**src/rtl/cpu_pkg.sv**
```systemverilog
// Shared definitions for the 8-bit accumulator CPU control path.
// Contents: ISA opcode encodings, accumulator-source and ALU-op encodings,
// controller state enum and default parameter values.
package cpu_pkg;

  localparam int OPW_DEF      = 4;   // opcode width, fixed by the ISA
  localparam int WAIT_MAX_DEF = 15;  // memory wait budget in cycles
  localparam int CNT_W_DEF    = 16;  // retired-instruction counter width

  localparam logic [3:0] OP_NOP = 4'h0;
  localparam logic [3:0] OP_LDA = 4'h1;
  localparam logic [3:0] OP_ADD = 4'h2;
  localparam logic [3:0] OP_SUB = 4'h3;
  localparam logic [3:0] OP_STA = 4'h4;
  localparam logic [3:0] OP_LDI = 4'h5;
  localparam logic [3:0] OP_JMP = 4'h6;
  localparam logic [3:0] OP_JZ  = 4'h7;
  localparam logic [3:0] OP_HLT = 4'hF;

  typedef enum logic [1:0] {
    SRC_ALU = 2'd0,
    SRC_MEM = 2'd1,
    SRC_IMM = 2'd2
  } acc_src_t;

  typedef enum logic [1:0] {
    ALU_PASS = 2'd0,
    ALU_ADD  = 2'd1,
    ALU_SUB  = 2'd2
  } alu_op_t;

  typedef enum logic [2:0] {
    S_FETCH  = 3'd0,
    S_DECODE = 3'd1,
    S_MEMRD  = 3'd2,
    S_MEMWR  = 3'd3,
    S_HALT   = 3'd4
  } state_t;

endpackage

```
**src/rtl/cpu_control_fsm_if.sv**
```systemverilog
// Control bus between the CPU controller and the datapath/memory side.
// master: the controller (drives strobes/pulses/status, receives opcode,
//         zero_flag and mem_ready).
// slave : the datapath/memory side (mirror directions).
interface cpu_control_fsm_if
  import cpu_pkg::*;
#(
  parameter int OPW   = OPW_DEF,
  parameter int CNT_W = CNT_W_DEF
);

  logic [OPW-1:0]   opcode;
  logic             zero_flag;
  logic             mem_ready;
  logic             mem_rd;
  logic             mem_wr;
  logic             addr_sel;
  logic             load_ir;
  logic             pc_inc;
  logic             pc_load;
  logic             acc_load;
  logic [1:0]       acc_src;
  logic [1:0]       alu_op;
  logic             halted;
  logic             error;
  logic [CNT_W-1:0] retired_count;

  modport master (
    input  opcode, zero_flag, mem_ready,
    output mem_rd, mem_wr, addr_sel, load_ir, pc_inc, pc_load,
           acc_load, acc_src, alu_op, halted, error, retired_count
  );

  modport slave (
    output opcode, zero_flag, mem_ready,
    input  mem_rd, mem_wr, addr_sel, load_ir, pc_inc, pc_load,
           acc_load, acc_src, alu_op, halted, error, retired_count
  );

endinterface

```
**src/rtl/cpu_control_fsm_mem_wait_timer.sv**
```systemverilog
// mem_wait_timer: counts cycles a memory access has waited for mem_ready.
// Ports: clock, reset (async, active-high), i_active (a strobe is out this
// cycle), i_ready (mem_ready), o_timeout (this is the WAIT_MAX-th waiting
// cycle and memory still has not answered).
// The count returns to zero whenever no access is pending or an access
// completes, which gives every FETCH/MEMRD/MEMWR entry a fresh budget.
module mem_wait_timer
  import cpu_pkg::*;
#(
  parameter int WAIT_MAX = WAIT_MAX_DEF
) (
  input  logic clock,
  input  logic reset,
  input  logic i_active,
  input  logic i_ready,
  output logic o_timeout
);

  localparam int         W     = $clog2(WAIT_MAX + 1);
  localparam logic [W-1:0] LIMIT = W'(WAIT_MAX - 1);

  logic [W-1:0] r_count;

  // A ready in the last allowed cycle still wins over the timeout.
  assign o_timeout = i_active && !i_ready && (r_count == LIMIT);

  // Wait counter: cleared when idle, on completion or on timeout.
  always_ff @(posedge clock or posedge reset) begin
    if (reset) begin
      r_count <= {W{1'b0}};
    end else if (!i_active || i_ready || o_timeout) begin
      r_count <= {W{1'b0}};
    end else begin
      r_count <= r_count + W'(1);
    end
  end

endmodule

```
**src/rtl/cpu_control_fsm.sv**
```systemverilog
// cpu_control_fsm: multi-cycle fetch/decode/execute sequencer for the 8-bit
// accumulator CPU.
// Ports: clock, reset (async, active-high), step (only with SINGLE_STEP_EN),
// bus (cpu_control_fsm_if.master: opcode/zero_flag/mem_ready in; memory
// strobes, IR/PC/ACC controls, alu_op, halted, error, retired_count out).
// Optional feature macro: SINGLE_STEP_EN -- FETCH waits idle until step is
// seen high, then one instruction executes.
// Strobes and pulses are decoded combinationally from state + inputs and are
// forced low while reset is asserted so an interrupted access ends at once.
module cpu_control_fsm
  import cpu_pkg::*;
#(
  parameter int WAIT_MAX = WAIT_MAX_DEF,
  parameter int CNT_W    = CNT_W_DEF
) (
  input  logic clock,
  input  logic reset,
`ifdef SINGLE_STEP_EN
  input  logic step,
`endif
  cpu_control_fsm_if.master bus
);

  state_t           r_state, w_next;
  logic             r_error;
  logic [CNT_W-1:0] r_retired;
  logic             w_go, w_active, w_timeout, w_retire, w_set_error;
  logic             w_mem_rd, w_mem_wr, w_addr_sel, w_load_ir;
  logic             w_pc_inc, w_pc_load, w_acc_load;
  acc_src_t         w_acc_src;
  alu_op_t          w_alu_op;

`ifdef SINGLE_STEP_EN
  logic r_armed;

  // Step arming: latched only while idle in FETCH, released when that fetch ends.
  always_ff @(posedge clock or posedge reset) begin
    if (reset) begin
      r_armed <= 1'b0;
    end else if ((r_state == S_FETCH) && !r_armed && step) begin
      r_armed <= 1'b1;
    end else if ((r_state == S_FETCH) && r_armed && (bus.mem_ready || w_timeout)) begin
      r_armed <= 1'b0;
    end else begin
      r_armed <= r_armed;
    end
  end

  assign w_go = r_armed;
`else
  assign w_go = 1'b1;
`endif

  // A memory access is pending in these cycles; drives the wait timer.
  assign w_active = !reset && (((r_state == S_FETCH) && w_go) ||
                               (r_state == S_MEMRD) || (r_state == S_MEMWR));

  mem_wait_timer #(.WAIT_MAX(WAIT_MAX)) u_wait_timer (
    .clock     (clock),
    .reset     (reset),
    .i_active  (w_active),
    .i_ready   (bus.mem_ready),
    .o_timeout (w_timeout)
  );

  // State, sticky error and retired-instruction counter.
  always_ff @(posedge clock or posedge reset) begin
    if (reset) begin
      r_state   <= S_FETCH;
      r_error   <= 1'b0;
      r_retired <= {CNT_W{1'b0}};
    end else begin
      r_state <= w_next;
      r_error <= r_error | w_set_error;
      if (w_retire) begin
        r_retired <= r_retired + CNT_W'(1);
      end else begin
        r_retired <= r_retired;
      end
    end
  end

  // Next state and per-cycle strobes/pulses.
  always_comb begin
    w_next      = r_state;
    w_mem_rd    = 1'b0;
    w_mem_wr    = 1'b0;
    w_addr_sel  = 1'b0;
    w_load_ir   = 1'b0;
    w_pc_inc    = 1'b0;
    w_pc_load   = 1'b0;
    w_acc_load  = 1'b0;
    w_acc_src   = SRC_ALU;
    w_alu_op    = ALU_PASS;
    w_retire    = 1'b0;
    w_set_error = 1'b0;
    if (reset) begin
      w_next = S_FETCH;
    end else begin
      case (r_state)
        S_FETCH: begin
          if (w_go) begin
            w_mem_rd = 1'b1;
            if (bus.mem_ready) begin
              w_load_ir = 1'b1;
              w_pc_inc  = 1'b1;
              w_next    = S_DECODE;
            end else if (w_timeout) begin
              w_set_error = 1'b1;
              w_next      = S_HALT;
            end else begin
              w_next = S_FETCH;
            end
          end else begin
            w_next = S_FETCH;
          end
        end
        S_DECODE: begin
          case (bus.opcode)
            OP_NOP: begin
              w_retire = 1'b1;
              w_next   = S_FETCH;
            end
            OP_LDI: begin
              w_acc_load = 1'b1;
              w_acc_src  = SRC_IMM;
              w_retire   = 1'b1;
              w_next     = S_FETCH;
            end
            OP_JMP: begin
              w_pc_load = 1'b1;
              w_retire  = 1'b1;
              w_next    = S_FETCH;
            end
            OP_JZ: begin
              w_pc_load = bus.zero_flag;
              w_retire  = 1'b1;
              w_next    = S_FETCH;
            end
            OP_HLT: begin
              w_retire = 1'b1;
              w_next   = S_HALT;
            end
            OP_LDA, OP_ADD, OP_SUB: begin
              w_next = S_MEMRD;
            end
            OP_STA: begin
              w_next = S_MEMWR;
            end
            default: begin
              w_set_error = 1'b1;
              w_next      = S_HALT;
            end
          endcase
        end
        S_MEMRD: begin
          w_mem_rd   = 1'b1;
          w_addr_sel = 1'b1;
          if (bus.mem_ready) begin
            w_acc_load = 1'b1;
            w_retire   = 1'b1;
            w_next     = S_FETCH;
            // Opcode is still held in the IR during the operand read.
            case (bus.opcode)
              OP_ADD: begin
                w_acc_src = SRC_ALU;
                w_alu_op  = ALU_ADD;
              end
              OP_SUB: begin
                w_acc_src = SRC_ALU;
                w_alu_op  = ALU_SUB;
              end
              default: begin
                w_acc_src = SRC_MEM;
                w_alu_op  = ALU_PASS;
              end
            endcase
          end else if (w_timeout) begin
            w_set_error = 1'b1;
            w_next      = S_HALT;
          end else begin
            w_next = S_MEMRD;
          end
        end
        S_MEMWR: begin
          w_mem_wr   = 1'b1;
          w_addr_sel = 1'b1;
          if (bus.mem_ready) begin
            w_retire = 1'b1;
            w_next   = S_FETCH;
          end else if (w_timeout) begin
            w_set_error = 1'b1;
            w_next      = S_HALT;
          end else begin
            w_next = S_MEMWR;
          end
        end
        S_HALT: begin
          w_next = S_HALT;
        end
        default: begin
          w_set_error = 1'b1;
          w_next      = S_HALT;
        end
      endcase
    end
  end

  assign bus.mem_rd        = w_mem_rd;
  assign bus.mem_wr        = w_mem_wr;
  assign bus.addr_sel      = w_addr_sel;
  assign bus.load_ir       = w_load_ir;
  assign bus.pc_inc        = w_pc_inc;
  assign bus.pc_load       = w_pc_load;
  assign bus.acc_load      = w_acc_load;
  assign bus.acc_src       = w_acc_src;
  assign bus.alu_op        = w_alu_op;
  assign bus.halted        = (r_state == S_HALT);
  assign bus.error         = r_error;
  assign bus.retired_count = r_retired;

endmodule

```
**src/flat_wrapper.sv**
```systemverilog
// flat-port wrapper written by rule: the top's interface ports become plain ports
module cpu_control_fsm_flat import cpu_pkg::*;
#(
  parameter int WAIT_MAX = WAIT_MAX_DEF,
  parameter int CNT_W    = CNT_W_DEF
)
  (clock, reset, bus_opcode, bus_zero_flag, bus_mem_ready, bus_mem_rd, bus_mem_wr, bus_addr_sel, bus_load_ir, bus_pc_inc, bus_pc_load, bus_acc_load, bus_acc_src, bus_alu_op, bus_halted, bus_error, bus_retired_count);
  cpu_control_fsm_if #(.OPW(4), .CNT_W(CNT_W)) bus_i ();
  input  logic clock;
  input  logic reset;
  input wire logic [$bits(bus_i.opcode)-1:0] bus_opcode;
  input wire logic [$bits(bus_i.zero_flag)-1:0] bus_zero_flag;
  input wire logic [$bits(bus_i.mem_ready)-1:0] bus_mem_ready;
  output wire logic [$bits(bus_i.mem_rd)-1:0] bus_mem_rd;
  output wire logic [$bits(bus_i.mem_wr)-1:0] bus_mem_wr;
  output wire logic [$bits(bus_i.addr_sel)-1:0] bus_addr_sel;
  output wire logic [$bits(bus_i.load_ir)-1:0] bus_load_ir;
  output wire logic [$bits(bus_i.pc_inc)-1:0] bus_pc_inc;
  output wire logic [$bits(bus_i.pc_load)-1:0] bus_pc_load;
  output wire logic [$bits(bus_i.acc_load)-1:0] bus_acc_load;
  output wire logic [$bits(bus_i.acc_src)-1:0] bus_acc_src;
  output wire logic [$bits(bus_i.alu_op)-1:0] bus_alu_op;
  output wire logic [$bits(bus_i.halted)-1:0] bus_halted;
  output wire logic [$bits(bus_i.error)-1:0] bus_error;
  output wire logic [$bits(bus_i.retired_count)-1:0] bus_retired_count;
  assign bus_i.opcode = bus_opcode;
  assign bus_i.zero_flag = bus_zero_flag;
  assign bus_i.mem_ready = bus_mem_ready;
  assign bus_mem_rd = bus_i.mem_rd;
  assign bus_mem_wr = bus_i.mem_wr;
  assign bus_addr_sel = bus_i.addr_sel;
  assign bus_load_ir = bus_i.load_ir;
  assign bus_pc_inc = bus_i.pc_inc;
  assign bus_pc_load = bus_i.pc_load;
  assign bus_acc_load = bus_i.acc_load;
  assign bus_acc_src = bus_i.acc_src;
  assign bus_alu_op = bus_i.alu_op;
  assign bus_halted = bus_i.halted;
  assign bus_error = bus_i.error;
  assign bus_retired_count = bus_i.retired_count;
  cpu_control_fsm #(.WAIT_MAX(WAIT_MAX), .CNT_W(CNT_W)) u_core (.clock(clock), .reset(reset), .bus(bus_i));
endmodule
```
**config.mk**
```make
export PLATFORM = asap7
export DESIGN_NAME = cpu_control_fsm_flat
export DESIGN_NICKNAME = d
export VERILOG_FILES = /design/src/rtl/cpu_pkg.sv /design/src/rtl/cpu_control_fsm_if.sv /design/src/rtl/cpu_control_fsm_mem_wait_timer.sv /design/src/rtl/cpu_control_fsm.sv /design/src/flat_wrapper.sv
export SDC_FILE = /design/constraint.sdc
export NUM_CORES = 1
export LEC_CHECK = 0
export BUFFER_PORTS_ARGS = -buffer_cell BUFx2_ASAP7_75t_R
export CAP_MARGIN = 0
export CORE_MARGIN = 0.75
export CORE_UTILIZATION = 30
export CORNER = BC
export CTS_BUF_LIST = BUFx4_ASAP7_75t_R BUFx8_ASAP7_75t_R
export CTS_CLUSTER_DIAMETER = 15
export DETAILED_ROUTE_END_ITERATION = 10
export GPL_ROUTABILITY_DRIVEN = 0
export PLACE_DENSITY_LB_ADDON = 0.3
export SLEW_MARGIN = 15
export SYNTH_ARGS = -nofsm -noshare
export SYNTH_HDL_FRONTEND = slang
export SYNTH_SLANG_ARGS = --single-unit
```
**constraint.sdc**
```tcl
# times in ps, capacitances in fF
create_clock -name clock -period 340 [get_ports clock]
set_input_delay 68 -clock clock [delete_from_list [all_inputs] [get_ports clock]]
set_output_delay 68 -clock clock [all_outputs]
set_load 1 [all_outputs]
```
==> impl_summary.txt <==
----------------------------------------------------
[Outcome]
  Status ... completed

[Drt]
  Sum of routed wire segments on M2 ... 138 um
  Count of vias placed by the detailed router ... 1379
  Number of detailed-routing iterations run before antenna repair ... 3
  Detailed Route Iter0 Violations ... 27
  Average via count per standard cell ... 5.30
  Detail Route Antenna Nets ... 0
  Routed length on M3 ... 164 um
  Overall routed net length ... 345 um
  M4 wire length ... 27 um
  Number of design rule violations left after detail routing ... 0
  Wire length per cell after detailed routing ... 1.33 um

[Worst setup path]
  Kind of end point of the critical path ... output pin
  Data required time of the worst path ... 272 ps
  Type of the worst setup path ... reg2out
  Startpoint Class ... flip-flop
  Critical path peak fanout ... 7
  Worst setup slack for register-to-register paths ... 120 ps
  WP data arrival ... 216 ps

[CTS]
  TritonCTS clock tree ... done
  Post-cts repair resize count ... 0
  CTS H-tree lvls ... 1
  Total clock buffers created by CTS ... 3
  Number of buffers on the longest clock path ... 2
  Setup repair bufs after CTS ... 0
  Latest clock arrival within the worst-skew pair ... 39 ps
  Clock transition at the registers of the reported paths ... 18 ps
  CTS root buffer ... BUFx4
  Hold-fix buffer count after cts ... 0
  CTS sink count ... 24

[Yosys]
  Post-synth design cell area ... 20.1 sq um
  Mean cell area of the mapped netlist ... 0.144 sq um
  Cell types with the largest area share after synthesis ... DFFASRHQNx1 (45%), XNOR2x2 (7.2%), INVx1 (5.7%), XNOR2x1 (4.3%), OR4x1 (4.1%)
  Portion of the post-synthesis area used by sequential elements ... 45.2%
  Share of the synthesized area in the top cell type ... 45.2%
  Cell types with the highest counts after synthesis ... INVx1 (26), DFFASRHQNx1 (24), AND3x1 (9), XNOR2x2 (9)
  Yosys warns ... 1
  Number of flip-flops and latches in the synthesized netlist ... 24
  Most frequently used cell type in the post-synthesis netlist ... INVx1
  Top cell type by total area after synthesis ... DFFASRHQNx1
  Mapped Cells ... 140
  FFs w/ async S/R, synth ... 100%
  Number of distinct standard cells referenced by the synthesized netlist ... 28
  Flip-flop cell with the highest count after synthesis ... DFFASRHQNx1

[Placement]
  Number of buffers inserted by port buffering ... 36
  Worst slack, placed ... 84.6 ps
  Placed wire-length estimate after detailed placement ... 267 um

[Global route]
  Gr usage total ... 4.74%
  Number of global-route vias before repair ... 1319
  First-pass GRT wire length ... 566 um
  Grt peak-use layer ... M2
  Maximum number of pins on one net before global-route repair ... 26
  Overflow left after global routing ... 0
  Global-route track usage on M2 ... 10.6%
  Global Route M4 Usage ... 1.67%
  M3 GRT Util ... 9.22%

[Pwr]
  Fraction of power consumed by combinational cells ... 33.8%
  Internal portion of total power ... 180 uW
  Power per standard cell area ... 10600 mW/mm^2
  Worst voltage drop across the vdd grid ... 2360 uV
  Pwr Total ... 272 uW
  Fraction of power spent switching nets ... 33.7%
  Power share of the sequential group ... 47.5%
  Switching power ... 91.5 uW
  Leakage power of the design ... 0.0122 uW
  Clock network power share ... 18.7%

[STA]
  Count of final max-slew check failures ... 0
  Hold Violations, Final ... 0
  Period utilisation layout ... 83.6%
  Upper clock frequency limit ... 3520 MHz
  Actual transition at the worst max-transition pin ... 56.6 ps
  Clock period minus worst slack ... 284 ps
  Final TNS setup ... 0 ps
  Clock skew after layout ... 2.14 ps
  Final setup violation count ... 0
  Final worst slack ... 55.8 ps
  Worst slew margin relative to its limit ... 82.3%
  RSZ-0062 raised after global routing ... no

[Floorplan]
  Number of core rows ... 30
  Core area ... 66.0 sq um
  Die Footprint ... 93.9 sq um
  Count of pins on the block boundary ... 37
  Die Y ... 9.69 um
  Effective utilization at floorplan ... 30.5%
  Die boundary width ... 9.69 um

[Flow run]
  Max-capacitance violation count ... 0

[Finish]
  # nets final ... 210
  Total of fill cells in the finished design ... 351
  Share of post-route cells with drive strength above 1 ... 34.5%
  Antenna cell count ... 0
  Area growth syn-to-layout ... 27.2%

[Min path]
  Hold Path Class ... in2reg

----------------------------------------------------
-- critical path, stage by stage (launching register included) --
cell         delay (ps)
DFFASRHQNx1          58
INVx1                16
OR4x1                33
NOR2x1               16
AND4x1               26
OR2x2                15
BUFx2                13
-- cell type report --
class	instances	area, sq um	area share (%)
Clock buffer	3	0.306	1.20
Inverter	28	1.27	4.96
Multi-Input combinational cell	84	9.40	36.8
Sequential cell	24	9.10	35.6
Tap cell	60	1.75	6.84
Tie cell	24	1.05	4.10
Timing Repair Buffer	37	2.71	10.6
-- cells by family (layout without fill, tap and decap cells) --
logic type	after synthesis	count (layout)	share of synthesized area, %
AND/OR/NAND/NOR	56	56	26.3
AO/OA/AOI/OAI	13	13	8.12
flip-flops	24	24	45.2
buffers and inverters	31	68	7.83
XOR/XNOR	15	15	12.3
other	1	24	0.217
-- sequential cells by signal (all words and copies together), names as in the netlist --
signal / count
u_core.u_wait_timer.r_count: 4
u_core.bus.error: 1
u_core.r_state: 3
u_core.bus.retired_count: 16
-- power by group through the flow --
stage                     sequential (uW)  combinational [uW]  clock (uW)
final                                 129                91.8        50.9
after global routing                  131                97.2        56.1
after CTS                             129                92.9        53.2
after detailed placement              132                92.6           0
after global placement                132                92.2           0
after floorplan                       130                65.2           0
-- cell usage in the layout, fill, tap and decap left out, drive strengths merged --
| cell type | netlist | final |
|---|---|---|
| BUF | 3 | 40 |
| INV | 28 | 28 |
| DFFASRHQN | 24 | 24 |
| TIEHI | 1 | 24 |
| XNOR2 | 14 | 14 |
| AND3 | 9 | 9 |
| OR4 | 8 | 8 |
| OR3 | 8 | 8 |
| NOR2 | 7 | 7 |
| AND2 | 7 | 7 |
| AND4 | 6 | 6 |
| OR2 | 5 | 5 |
| OR5 | 4 | 4 |
| OA21 | 3 | 3 |
| OAI21 | 3 | 3 |
| AO21 | 2 | 2 |
| AO221 | 2 | 2 |
| OA31 | 1 | 1 |
| NOR3 | 1 | 1 |
| NAND2 | 1 | 1 |
| XOR2 | 1 | 1 |
| AOI211 | 1 | 1 |
| OA211 | 1 | 1 |
-- worst paths after layout --
kind	from	endpoint	depth (start not counted)
max	u_core.r_state[1]	bus_acc_load	6
max in group asynchronous	reset	u_core.bus.retired_count[12]	3
max reg2reg	u_core.r_state[2]	u_core.bus.retired_count[14]	5
min in group asynchronous	reset	u_core.u_wait_timer.r_count[3]	3
min reg2reg	u_core.bus.retired_count[15]	u_core.bus.retired_count[15]	2
min	reset	u_core.r_state[2]	2
-- metrics by stage --
stage | utilization, % | std cells | hold WS, ps | instance area [sq um]
2_1_floorplan | - | 163 | 42.4 | 21.1
3_3_place_gp | 38.3 | 257 | 42.2 | 25.3
3_5_place_dp | 38.3 | 257 | 42.3 | 25.3
4_1_cts | 38.7 | 260 | 40.1 | 25.6
5_1_grt | 38.7 | 260 | 39.4 | 25.6
6_report | 38.7 | 260 | 40.9 | 25.6
-- metal layers --
metal	part of all wire [%]	up-vias
M6	0	0
M3	48	67
M7	0	-
M5	4.1	0
M2	40	739
M4	7.8	18
M1	-	555
Power figures use the tool's default switching activity.
